### config.mk
export PLATFORM = asap7
export DESIGN_NAME = pipeline_ctrl
export DESIGN_NICKNAME = d
export VERILOG_FILES = /design/src/rtl/cpu_types_pkg.sv /design/src/rtl/load_use_detect.sv /design/src/rtl/pipeline_ctrl.sv
export SDC_FILE = /design/constraint.sdc
export NUM_CORES = 1
export LEC_CHECK = 0
export ABC_CLOCK_PERIOD_IN_PS = 410
export BUFFER_PORTS_ARGS = -buffer_cell BUFx3_ASAP7_75t_R
export CAP_MARGIN = 40
export CORE_ASPECT_RATIO = 1.5
export CORE_MARGIN = 2
export CORE_UTILIZATION = 38
export CORNER = TC
export DETAILED_ROUTE_END_ITERATION = 10
export PLACE_DENSITY = 0.88
export SYNTH_ARGS = -nofsm -noshare
export SYNTH_HDL_FRONTEND = slang
export SYNTH_SLANG_ARGS = --single-unit
### constraint.sdc
# times in ps, capacitances in fF
create_clock -name CLK -period 410 [get_ports CLK]
set_input_delay 41 -clock CLK [delete_from_list [all_inputs] [get_ports CLK]]
set_output_delay 41 -clock CLK [all_outputs]
set_load 2 [all_outputs]
### src/rtl/cpu_types_pkg.sv
// Shared core types: register-index width, the hard-wired zero register and
// the pipeline sequencing controller state encoding.
package cpu_types_pkg;

    localparam int REGBITS = 5;
    localparam logic [REGBITS-1:0] REG_ZERO = '0;

    typedef enum logic [1:0] {
        IDLE    = 2'd0,
        RUN     = 2'd1,
        LDSTALL = 2'd2,
        HALTED  = 2'd3
    } pipectrl_state_t;

endpackage

### src/rtl/load_use_detect.sv
// Combinational load-use comparator: flags a load in EX whose destination is
// read by the instruction in ID, and reports which source operand collides.
module load_use_detect
    import cpu_types_pkg::*;
(
    input  logic               memread_i,
    input  logic [REGBITS-1:0] rt_ex_i,
    input  logic [REGBITS-1:0] rs_id_i,
    input  logic [REGBITS-1:0] rt_id_i,
    output logic               hazard_o,
    output logic [1:0]         which_src_o
);

    logic loadLive;

    // $0 is never written, so a load targeting it can never feed a consumer
    assign loadLive       = memread_i && (rt_ex_i != REG_ZERO);
    assign which_src_o[0] = loadLive && (rt_ex_i == rs_id_i);
    assign which_src_o[1] = loadLive && (rt_ex_i == rt_id_i);
    assign hazard_o       = |which_src_o;

endmodule

### src/rtl/pipeline_ctrl.sv
// Stall/bubble/squash sequencer for the 5-stage core. Performance counters are
// built only when PIPECTRL_PERF_EN is defined; otherwise the ports read 0.
module pipeline_ctrl
    import cpu_types_pkg::*;
(
    input  logic               CLK,
    input  logic               nRST,
    input  logic               ihit,
    input  logic               dhit,
    input  logic               dmemren_mem,
    input  logic               dmemwen_mem,
    input  logic               memread_ex,
    input  logic [REGBITS-1:0] rt_ex,
    input  logic [REGBITS-1:0] rs_id,
    input  logic [REGBITS-1:0] rt_id,
    input  logic               branch_taken_ex,
    input  logic               halt_wb,
    output logic               pc_en,
    output logic               if_id_en,
    output logic               id_ex_en,
    output logic               ex_mem_en,
    output logic               mem_wb_en,
    output logic               if_id_flush,
    output logic               id_ex_flush,
    output logic               ex_mem_flush,
    output logic               halt,
    output logic [1:0]         state,
    output logic [31:0]        stall_cycles,
    output logic [31:0]        bubbles,
    output logic [31:0]        squashes
);

    pipectrl_state_t state_q, state_d;
    logic            halt_q;
    logic            luHazard;
    logic [1:0]      luWhich;
    logic            ldUse;
    logic            dmemWait;
    logic            active;

    load_use_detect u_load_use_detect (
        .memread_i   (memread_ex),
        .rt_ex_i     (rt_ex),
        .rs_id_i     (rs_id),
        .rt_id_i     (rt_id),
        .hazard_o    (luHazard),
        .which_src_o (luWhich)
    );

    // LDSTALL masks the comparator so each load inserts exactly one bubble
    assign ldUse    = (state_q == RUN) && luHazard && (luWhich != 2'b00);
    assign dmemWait = (dmemren_mem || dmemwen_mem) && !dhit;
    assign active   = (state_q == RUN) || (state_q == LDSTALL);

    always_comb begin
        pc_en       = 1'b0;
        if_id_en    = 1'b0;
        id_ex_en    = 1'b0;
        ex_mem_en   = 1'b0;
        mem_wb_en   = 1'b0;
        if_id_flush = 1'b0;
        id_ex_flush = 1'b0;
        state_d     = state_q;
        unique case (state_q)
            IDLE:    state_d = RUN;
            HALTED:  state_d = HALTED;
            default: begin
                if (halt_wb) begin
                    state_d = HALTED;
                end else if (dmemWait) begin
                    state_d = state_q;
                end else if (branch_taken_ex) begin
                    {pc_en, if_id_en, id_ex_en, ex_mem_en, mem_wb_en} = 5'b11111;
                    if_id_flush = 1'b1;
                    id_ex_flush = 1'b1;
                    state_d     = RUN;
                end else if (ldUse) begin
                    {id_ex_en, ex_mem_en, mem_wb_en} = 3'b111;
                    id_ex_flush = 1'b1;
                    state_d     = LDSTALL;
                end else if (!ihit) begin
                    {if_id_en, id_ex_en, ex_mem_en, mem_wb_en} = 4'b1111;
                    if_id_flush = 1'b1;
                    state_d     = RUN;
                end else begin
                    {pc_en, if_id_en, id_ex_en, ex_mem_en, mem_wb_en} = 5'b11111;
                    state_d = RUN;
                end
            end
        endcase
    end

    always_ff @(posedge CLK or negedge nRST) begin
        if (!nRST) begin
            state_q <= IDLE;
            halt_q  <= 1'b0;
        end else begin
            state_q <= state_d;
            halt_q  <= (state_d == HALTED);
        end
    end

    assign ex_mem_flush = 1'b0;
    assign halt         = halt_q;
    assign state        = state_q;

`ifdef PIPECTRL_PERF_EN
    logic        stallHit, bubbleHit, squashHit;
    logic [31:0] stallCnt_q, bubbleCnt_q, squashCnt_q;

    assign stallHit  = active && !halt_wb &&
                       (dmemWait || (!branch_taken_ex && !ldUse && !ihit));
    assign bubbleHit = active && !halt_wb && !dmemWait && !branch_taken_ex && ldUse;
    assign squashHit = active && !halt_wb && !dmemWait && branch_taken_ex;

    // Rules only fire in RUN/LDSTALL, so the counts freeze once HALTED
    always_ff @(posedge CLK or negedge nRST) begin
        if (!nRST) begin
            stallCnt_q  <= '0;
            bubbleCnt_q <= '0;
            squashCnt_q <= '0;
        end else begin
            if (stallHit)  stallCnt_q  <= stallCnt_q + 32'd1;
            if (bubbleHit) bubbleCnt_q <= bubbleCnt_q + 32'd1;
            if (squashHit) squashCnt_q <= squashCnt_q + 32'd1;
        end
    end

    assign stall_cycles = stallCnt_q;
    assign bubbles      = bubbleCnt_q;
    assign squashes     = squashCnt_q;
`else
    assign stall_cycles = 32'd0;
    assign bubbles      = 32'd0;
    assign squashes     = 32'd0;
`endif

endmodule

==> run metrics, run 1 <==
hpwl dp=410 um; worst ir drop on vdd=1.92 mV; total global-route track usage=4.68%; dpl ws=145 ps; area of the multi-input gates=4.78 um2; synth top area cells=BUFx2, XNOR2x2, DFFASRHQNx1, AND5x2, OA211x2; cell depth of the worst setup path=6; WL final=413 um; Post-DRT Antenna Nets=0; CP Buf/Inv Count=2; DIE WIDTH=between 8 and 9 um; Yosys reg bits=3; num rows=26; max-capacitance violation count=0; Hold Vio Cnt, Final=0; post-synthesis average cell area=0.0940 um2; Final period util=73.5%; Area growth syn-to-layout=12.8%; I/O pin count=~130; Global Route M2 Usage=6.37%; Worst-path clk slew=9 ps; GPL Wtd Cong=0.509; DRT iter0 DRCs=15; clock network power share=29.3%; die height=11.4 um; clk_skew=0.934 ps; net switching power=0.0219 mW; Clock Latency Late Sink=33 ps; filler cell count=roughly 190; most instantiated cells after synthesis=BUFx2, XNOR2x2, INVx1; Primary FF master, synth=DFFASRHQNx1; CP max stage delay=82 ps; CP endpoint kind=output port; Least-Margin Pin Slew=roughly 64 ps; Worst Setup Start Kind=flop; CP top delay family=flip-flops; RR Startpoint=state[0]; DR DRC count=0; largest fanout on the critical path=7; crit path from=state[1]; H-tree depth=1; R2R depth=4; Net Sw Frac=around 46%; drt pass-1 iters=3; M4 track demand over resource=slightly above 7%; Starting Density=40.7%; worst setup margin=roughly 110 ps; routed len/inst=1.76 um; CTS tree=done; Seq/Total Area, Yosys=slightly above 8%; yosys warns=1; status=finished clean; fmax=roughly 3300 MHz; top-count cell post-synth=BUFx2; clk root buf=BUFx2; vias in the first global route=between 900 and 1,000; first-pass GRT wire length=580 um; Final TNS setup=0 ps; cells after synthesis=146; CP max-delay cell=DFFASRHQNx1; Logic pwr share=between 50% and 60%; TritonCTS Sinks=3; largest buffer count on any clock path=2; total grt overflow=0; Setup-failing EPs final=0; I/O Buffers=33; Arr. time, crit path=roughly 260 ps; Distinct cells, synth=27; share of post-route cells with drive strength above 1=35.2%; core area=33.7 um2; full die area=101 um2; synthesized area=13.7 um2; Vias/cell=3.94; largest net degree at the start of global routing=8; Power Total=0.0475 mW; Synth top area share=52.6%; Final nets=207; register area=~1.1 um2; ys async rst share=100%; Reg power frac=15.7%; Inserted Diodes=0; GRT busiest layer=M3; Power Internal=about 0.026 mW; RSZ-0062 raised after global routing=no; pwr dens=3070 mW/mm2; Hold/Removal Path Class=input pin to asynchronous set/reset pin; max-slew violation count=0; CP required=369 ps; CP Cell Sequence=XOR2x2, AND2x4, NAND2x2, INVx4, OA211x2, BUFx3; M3 Use GR=about 8%; Vias=921; Leak=10.4 nW; largest area contributor in the netlist=BUFx2; min cycle time layout=301 ps; slew margin rel.=79.9%; WS Path Type=flop to output port; clock buffer count from CTS=3; Post-CTS Resized=0
[per-layer routing]
| metal | routed length, um | up-vias |
|---|---|---|
| M7 | 0 | - |
| M6 | 0 | 0 |
| M5 | 46 | 0 |
| M4 | 119 | 57 |
| M3 | 153 | 153 |
| M2 | 94 | 379 |
| M1 | - | 332 |
[metrics by stage]
stage                     util, %  cell area (um2)  hold slack [ps]  std cells
after floorplan                 -             18.0             19.8        244
after global placement       44.8             15.1             33.0        229
after detailed placement     44.8             15.1             32.9        229
after CTS                    45.9             15.5             11.7        234
after global routing         45.9             15.5             9.92        234
final                        45.9             15.5             12.1        234
[what timing repair did]
item	CTS	global route
setup buffers	0	0
hold buffers	1	0
hold endpoints to repair	3	0
[flip-flops by register name (all words and copies together) (netlist names)]
| register | count |
|---|---|
| halt | 1 |
| state | 2 |
[logic make-up after synthesis]
group | count (synthesis) | share of synthesized area (%)
simple gates | 10 | 10.8
xor+xnor | 11 | 12.9
other cells | 2 | 0.638
buf+inv | 108 | 56.2
flops | 3 | 8.29
fa+ha+maj | 1 | 0.956
compound gates | 11 | 10.2
[power by group through the flow]
stage,Clock [mW],Combinational [mW],Sequential (mW)
global placement,0,0.0243,0.00760
finish,0.0139,0.0261,0.00748
global route,0.0149,0.0280,0.00747
floorplan,0,0.0333,0.00760
detailed placement,0,0.0245,0.00760
CTS,0.0142,0.0246,0.00747
[final timing paths]
| check | slack (ps) | endpoint |
|---|---|---|
| max in group asynchronous | 384 | state[0] |
| hold / removal | 12 | halt |
| hold reg to reg | 95 | state[1] |
| setup / recovery | 109 | pc_en |
| setup reg to reg | 196 | state[1] |
| min in group CLK | 36 | state[1] |
[worst register-to-register path, stage by stage, from the launching register on]
cell and delay, ps:
DFFASRHQNx1 72, INVx2 25, AND4x2 40, OA211x2 32, OA31x2 28
[placed cells by master (no fill, tap or decap), drive strengths merged]
cell	instances
TIELO	97
AND2	1
MAJ	1
BUF	38
NAND2	2
OR3	1
OA22	1
TIEHI	3
DFFASRHQN	3
OA21	2
AND5	3
AO22	1
OAI21	2
OR5	1
XOR2	1
OA31	1
AOI21	1
INV	8
OA211	3
NOR2	1
XNOR2	10
AND4	1
[cell type report]
class	instances	area share (%)
Multi-Input combinational cell	33	30.9
Tie cell	100	28.3
Timing Repair Buffer	34	19.1
Tap cell	52	9.80
Sequential cell	3	7.35
Inverter	8	2.64
Clock buffer	4	1.89
(Power assumes the default switching activity.)
==> inputs of run 2 (changes only) <==
--- a/config.mk
+++ b/config.mk
@@ -5,15 +5,16 @@
 export SDC_FILE = /design/constraint.sdc
 export NUM_CORES = 1
 export LEC_CHECK = 0
-export ABC_CLOCK_PERIOD_IN_PS = 410
+export ABC_AREA = 1
+export ABC_CLOCK_PERIOD_IN_PS = 290
 export BUFFER_PORTS_ARGS = -buffer_cell BUFx3_ASAP7_75t_R
 export CAP_MARGIN = 40
 export CORE_ASPECT_RATIO = 1.5
 export CORE_MARGIN = 2
-export CORE_UTILIZATION = 38
+export CORE_UTILIZATION = 35
 export CORNER = TC
 export DETAILED_ROUTE_END_ITERATION = 10
-export PLACE_DENSITY = 0.88
+export PLACE_DENSITY = 0.82
 export SYNTH_ARGS = -nofsm -noshare
 export SYNTH_HDL_FRONTEND = slang
 export SYNTH_SLANG_ARGS = --single-unit
==> constraint.sdc (replaced) <==
# times in ps, capacitances in fF
create_clock -name CLK -period 290 [get_ports CLK]
set_input_delay 29 -clock CLK [delete_from_list [all_inputs] [get_ports CLK]]
set_output_delay 29 -clock CLK [all_outputs]
set_load 2 [all_outputs]
==> run metrics, run 2 <==
M2 wire length=130 um; Worst Setup Start Kind=flop; min cycle time layout=284 ps; Setup-failing EPs final=0; CTS tree=done; clock network power share=29.0%; post-synthesis average cell area=0.0900 um2; I/O Buffers=33; largest net degree at the start of global routing=7; Yosys reg bits=3; die height=11.6 um; first-pass GRT wire length=545 um; Final Util=a little over two fifths; largest fanout on the critical path=4; DR DRC count=0; H-tree depth=1; CP endpoint kind=output port; WS Path Type=flop to output port; Hold/Removal Path Class=input pin to asynchronous set/reset pin; status=finished clean; share of post-route cells with drive strength above 1=33.3%; filler cell count=232; commonest non-fill, non-tap cells in the layout=TIELOx1, BUFx3, XNOR2x2; Area growth syn-to-layout=17.7%; total global-route track usage=4.24%; GPL Wtd Cong=just under 0.5; clk_skew=roughly 1.9 ps; Worst-path clk slew=approximately 11 ps; worst ir drop on vdd=1.35 mV; Synth top area share=~53%; M3 Wirelength=134 um; pwr dens=about 4400 mW/mm2; CP required=around 260 ps; WL final=413 um; Reg power frac=14.9%; Primary FF master, synth=DFFASRHQNx1; cell mode on critical path=OA21x2; Post-DRT Antenna Nets=0; register area=1.14 um2; fmax=around 3500 MHz; synthesized area=13.6 um2; CP max-delay cell=DFFASRHQNx1; ys async rst share=100%; Vias=908; yosys warns=1; Vias/cell=~3.7; largest area contributor in the netlist=BUFx2; Final period util=approximately 98%; I/O pin count=131; clock buffer count from CTS=3; largest buffer count on any clock path=2; Power Total=roughly 0.071 mW; top-count cell post-synth=BUFx2; most instantiated cells after synthesis=BUFx2, XNOR2x2, INVx1, NAND2x1, OA21x2; routed len/inst=1.68 um; CP Cell Sequence=INVx3, AND3x1, OA21x2, OAI21x1, OA21x2, AND2x4, BUFx6f; max-slew violation count=0; Clock Latency Late Sink=35 ps; DRT iter0 DRCs=1; full die area=106 um2; WL M4=96 um; max-capacitance violation count=0; FF-to-FF End=state[1]; total grt overflow=0; net switching power=0.0334 mW; commonest non-fill, non-tap cell in the layout=TIELOx1; Final nets=217; num rows=27; slew margin rel.=84.3%; worst setup path end=pc_en; crit path from=state[0]; Net Sw Frac=approximately 47%; Distinct cells, synth=24; vias in the first global route=941; dpl ws=37.2 ps; Starting Density=37.1%; worst setup margin=6.49 ps; clk root buf=BUFx2; Leak=11.9 nW; cells after synthesis=151; area of the multi-input gates=about 4.7 um2; RR Startpoint=state[0]; drt pass-1 iters=3; R2R depth=9; Logic pwr share=56.1%; Hold Slack=roughly 15 ps; Seq/Total Area, Yosys=under 10%; CP max stage delay=71 ps; hpwl dp=about 400 um; TritonCTS Sinks=3; Power Internal=~0.037 mW; max reg flops=2; R2R setup slack=41 ps; Inserted Diodes=0; Hold Vio Cnt, Final=0; RSZ-0062 raised after global routing=yes; DIE WIDTH=9.09 um; synth top area cells=BUFx2, DFFASRHQNx1, XNOR2x2, NAND2x1, AND2x4; Least-Margin Pin Slew=between 50 and 60 ps; Arr. time, crit path=about 250 ps; core area=36.6 um2
==> run 2: cell types whose count changed after synthesis, sizes merged, moves of 2 or more <==
cell and change:
NAND2 +5, AND2 +3, AND5 -3, OA211 -3, AO21 +2, OA21 +2
OR2 +2
==> run 2: critical path, delay by kind of cell (launching register included) <==
kind | cells | cell delay (ps)
DFF | 1 | 71
AOI/OAI and AO/OA | 3 | 66
and+or+nand+nor | 2 | 48
buffers and inverters | 2 | 33
==> run 2: area by class of cell <==
| type | instances | area share (%) |
|---|---|---|
| clock buffer | 4 | 1.82 |
| inverter | 8 | 2.55 |
| multi-input combinational | 39 | 29.6 |
| sequential | 3 | 7.11 |
| tap | 54 | 9.85 |
| tie | 100 | 27.3 |
| timing repair buffer | 38 | 21.7 |
==> run 2: cell families (layout without fill, tap and decap cells) <==
family	Yosys count	in the layout	share of synthesized area [%]
DFF	3	3	8.37
and+or+nand+nor	19	19	15.0
xor gates and xnor gates	10	10	12.0
buffers and inverters	107	50	56.1
AOI/OAI and AO/OA	9	9	6.87
other	2	100	0.644
adders and majority gates	1	1	0.966
==> run 2: stage by stage <==
step | area (um2) | instances | setup TNS, ps
6_report | 16.0 | 246 | 0
5_1_grt | 16.0 | 246 | -8.69
4_1_cts | 15.6 | 244 | 0
3_5_place_dp | 15.1 | 237 | 0
3_3_place_gp | 15.1 | 237 | 0
2_1_floorplan | 17.9 | 249 | 0
==> run 2: power groups by stage <==
stage	Clock (mW)	Sequential (mW)	Combinational (mW)
final	0.0205	0.0106	0.0396
after global routing	0.0219	0.0105	0.0424
after CTS	0.0210	0.0105	0.0376
after detailed placement	0	0.0107	0.0371
after global placement	0	0.0107	0.0371
after floorplan	0	0.0107	0.0495
==> run 2: per-layer routing <==
layer	track usage, %	vias to the layer above	share of wire [%]
M7	0	-	0
M6	0	0	0
M5	3.28	2	12
M4	5.20	60	23
M3	6.40	142	32
M2	6.71	368	31
M1	-	336	-
==> run 2: worst min-delay path by stage <==
stage          start    to  slack, ps  depth (start not counted)
3_5_place_dp    nRST  halt         21                          1
6_report        nRST  halt         15                          3
3_3_place_gp    nRST  halt         21                          1
5_1_grt         nRST  halt         15                          3
2_1_floorplan   nRST  halt          8                          0
4_1_cts         nRST  halt         14                          3
==> run 2: timing repair <==
item                       CTS  global route
setup endpoints to repair    2             2
hold endpoints to repair     3             0
resized for setup            0             5
setup buffers                1             2
hold buffers                 2             0
pin swaps                    0             4
==> inputs of run 3 (changes only) <==
--- a/config.mk
+++ b/config.mk
@@ -7,14 +7,13 @@
 export LEC_CHECK = 0
 export ABC_AREA = 1
 export ABC_CLOCK_PERIOD_IN_PS = 290
-export BUFFER_PORTS_ARGS = -buffer_cell BUFx3_ASAP7_75t_R
 export CAP_MARGIN = 40
 export CORE_ASPECT_RATIO = 1.5
 export CORE_MARGIN = 2
-export CORE_UTILIZATION = 35
+export CORE_UTILIZATION = 29
 export CORNER = TC
 export DETAILED_ROUTE_END_ITERATION = 10
-export PLACE_DENSITY = 0.82
+export DONT_BUFFER_PORTS = 1
 export SYNTH_ARGS = -nofsm -noshare
 export SYNTH_HDL_FRONTEND = slang
 export SYNTH_SLANG_ARGS = --single-unit
==> run metrics, run 3 (synthesis results as in run 2) <==
Post-CTS Resized=0; first-pass GRT wire length=532 um; Leak=6.59 nW; DP Area=12.4 um2; vias in the first global route=813; commonest non-fill, non-tap cells in the layout=TIELOx1, XNOR2x2, BUFx2; Starting Density=30.5%; Setup-failing EPs final=0; I/O pin count=131; fmax=3510 MHz; pwr dens=4760 mW/mm2; die height=12.4 um; CP required=261 ps; slew margin rel.=84.2%; Power Internal=0.0316 mW; I/O Buffers=0; clock buffer count from CTS=3; hpwl dp=382 um; Final nets=183; max-capacitance violation count=0; drt pass-1 iters=2; GPL Wtd Cong=~0.50; Reg power frac=17.0%; CP max-delay cell=DFFASRHQNx1; Inserted Diodes=0; Final Util=~30%; num rows=30; Post-DRT Antenna Nets=0; full die area=roughly 120 um2; CP endpoint kind=output port; design area=13.0 um2; area of the multi-input gates=4.74 um2; clock network power share=roughly a third; Placed Instances=210; DR DRC count=0; total global-route track usage=between 3 and 4%; max-slew violation count=0; largest buffer count on any clock path=2; Net Sw Frac=49.0%; largest net degree at the start of global routing=7; routed len/inst=1.79 um; filler cell count=262; status=finished clean; WL final=390 um; Vias=779; total grt overflow=0; RSZ-0062 raised after global routing=yes; core area=44.6 um2; DRT iter0 DRCs=17; max reg flops=2; largest fanout on the critical path=6; share of post-route cells with drive strength above 1=19.0%; Arr. time, crit path=256 ps; Least-Margin Pin Slew=50.4 ps; min cycle time layout=285 ps; fin cells=218; Logic pwr share=between 40% and 50%; clk root buf=BUFx2; TritonCTS Sinks=3; Clock Latency Late Sink=35 ps; clk_skew=about 1.2 ps; CP max stage delay=between 70 and 80 ps; Worst Setup Start Kind=flop; Hold Vio Cnt, Final=0; CTS tree=done; DIE WIDTH=9.59 um; net switching power=0.0304 mW; register area=around 1.1 um2; worst ir drop on vdd=between 1.5 and 2 mV; dpl ws=38.7 ps; WS Path Type=flop to output port; Worst-path clk slew=10 ps; worst setup margin=5.42 ps; Area growth syn-to-layout=-4.29%; Hold/Removal Path Class=input pin to flop; Final TNS setup=0 ps; commonest non-fill, non-tap cell in the layout=TIELOx1; Vias/cell=3.57; Final period util=98.1%; CP Cell Sequence=INVx3, AO21x1, NOR2x1, AND2x4, OA21x2, AND2x4; H-tree depth=1; cell mode on critical path=AND2x4
run 3: changes by cell type in the layout (fill, tap and decap cells not counted):
cell and change:
BUFx2 +1, BUFx3 -32, BUFx6f -3
run 3: stage by stage:
| step | hold WS [ps] | total power, mW |
|---|---|---|
| floorplan | 7.84 | 0.0603 |
| global placement | 7.96 | 0.0388 |
| detailed placement | 7.95 | 0.0388 |
| CTS | 0.639 | 0.0606 |
| global route | 0.192 | 0.0665 |
| finish | 0.969 | 0.0620 |
run 3: worst max-delay path: cells and delay by family (launching register included):
| family | cells | cell delay, ps |
|---|---|---|
| DFF | 1 | 72 |
| and+or+nand+nor | 3 | 68 |
| AOI/OAI and AO/OA | 2 | 61 |
| buffers and inverters | 1 | 17 |
run 3: timing repair:
action                                  in CTS  in global routing
pin swaps                                    0                  2
hold endpoints to repair                     3                  0
gates cloned                                 0                  0
hold buffers                                 3                  0
endpoints found under the setup margin       2                  2
setup buffers                                1                  0
run 3: final timing paths:
path                                 startpoint  endpoint  slack (ps)  depth (start not counted)
worst max-delay path                   state[1]     pc_en           5                          6
worst min-delay path            branch_taken_ex  state[0]           1                          2
worst max register to register         state[0]  state[1]          66                          7
worst min register to register         state[0]  state[0]          83                          2
max in group asynchronous                  nRST  state[0]         259                          3
min in group asynchronous                  nRST      halt          16                          3
run 3: cell type report:
class / count / share of cell area [%]
clock buffer: 4 / 2.24
inverter: 8 / 3.14
multi-input combinational: 39 / 36.4
sequential: 3 / 8.74
tap: 60 / 13.5
tie: 100 / 33.6
timing repair buffer: 4 / 2.35
run 3: routing by layer:
metal  vias to the layer above  wire length [um]  track usage [%]  part of all wire (%)
M7                           -                 0                0                     0
M6                           0                 0                0                     0
M5                           0                57             2.88                    15
M4                          63               107             5.22                    27
M3                         144               121             5.58                    31
M2                         303               104             5.53                    27
M1                         269                 -                -                     -
run 3: power by group through the flow:
stage          registers [mW]  clock network [mW]  logic [mW]
6_report               0.0106              0.0206      0.0309
5_1_grt                0.0105              0.0223      0.0336
4_1_cts                0.0105              0.0211      0.0290
3_5_place_dp           0.0107                   0      0.0281
3_3_place_gp           0.0107                   0      0.0281
2_1_floorplan          0.0107                   0      0.0495
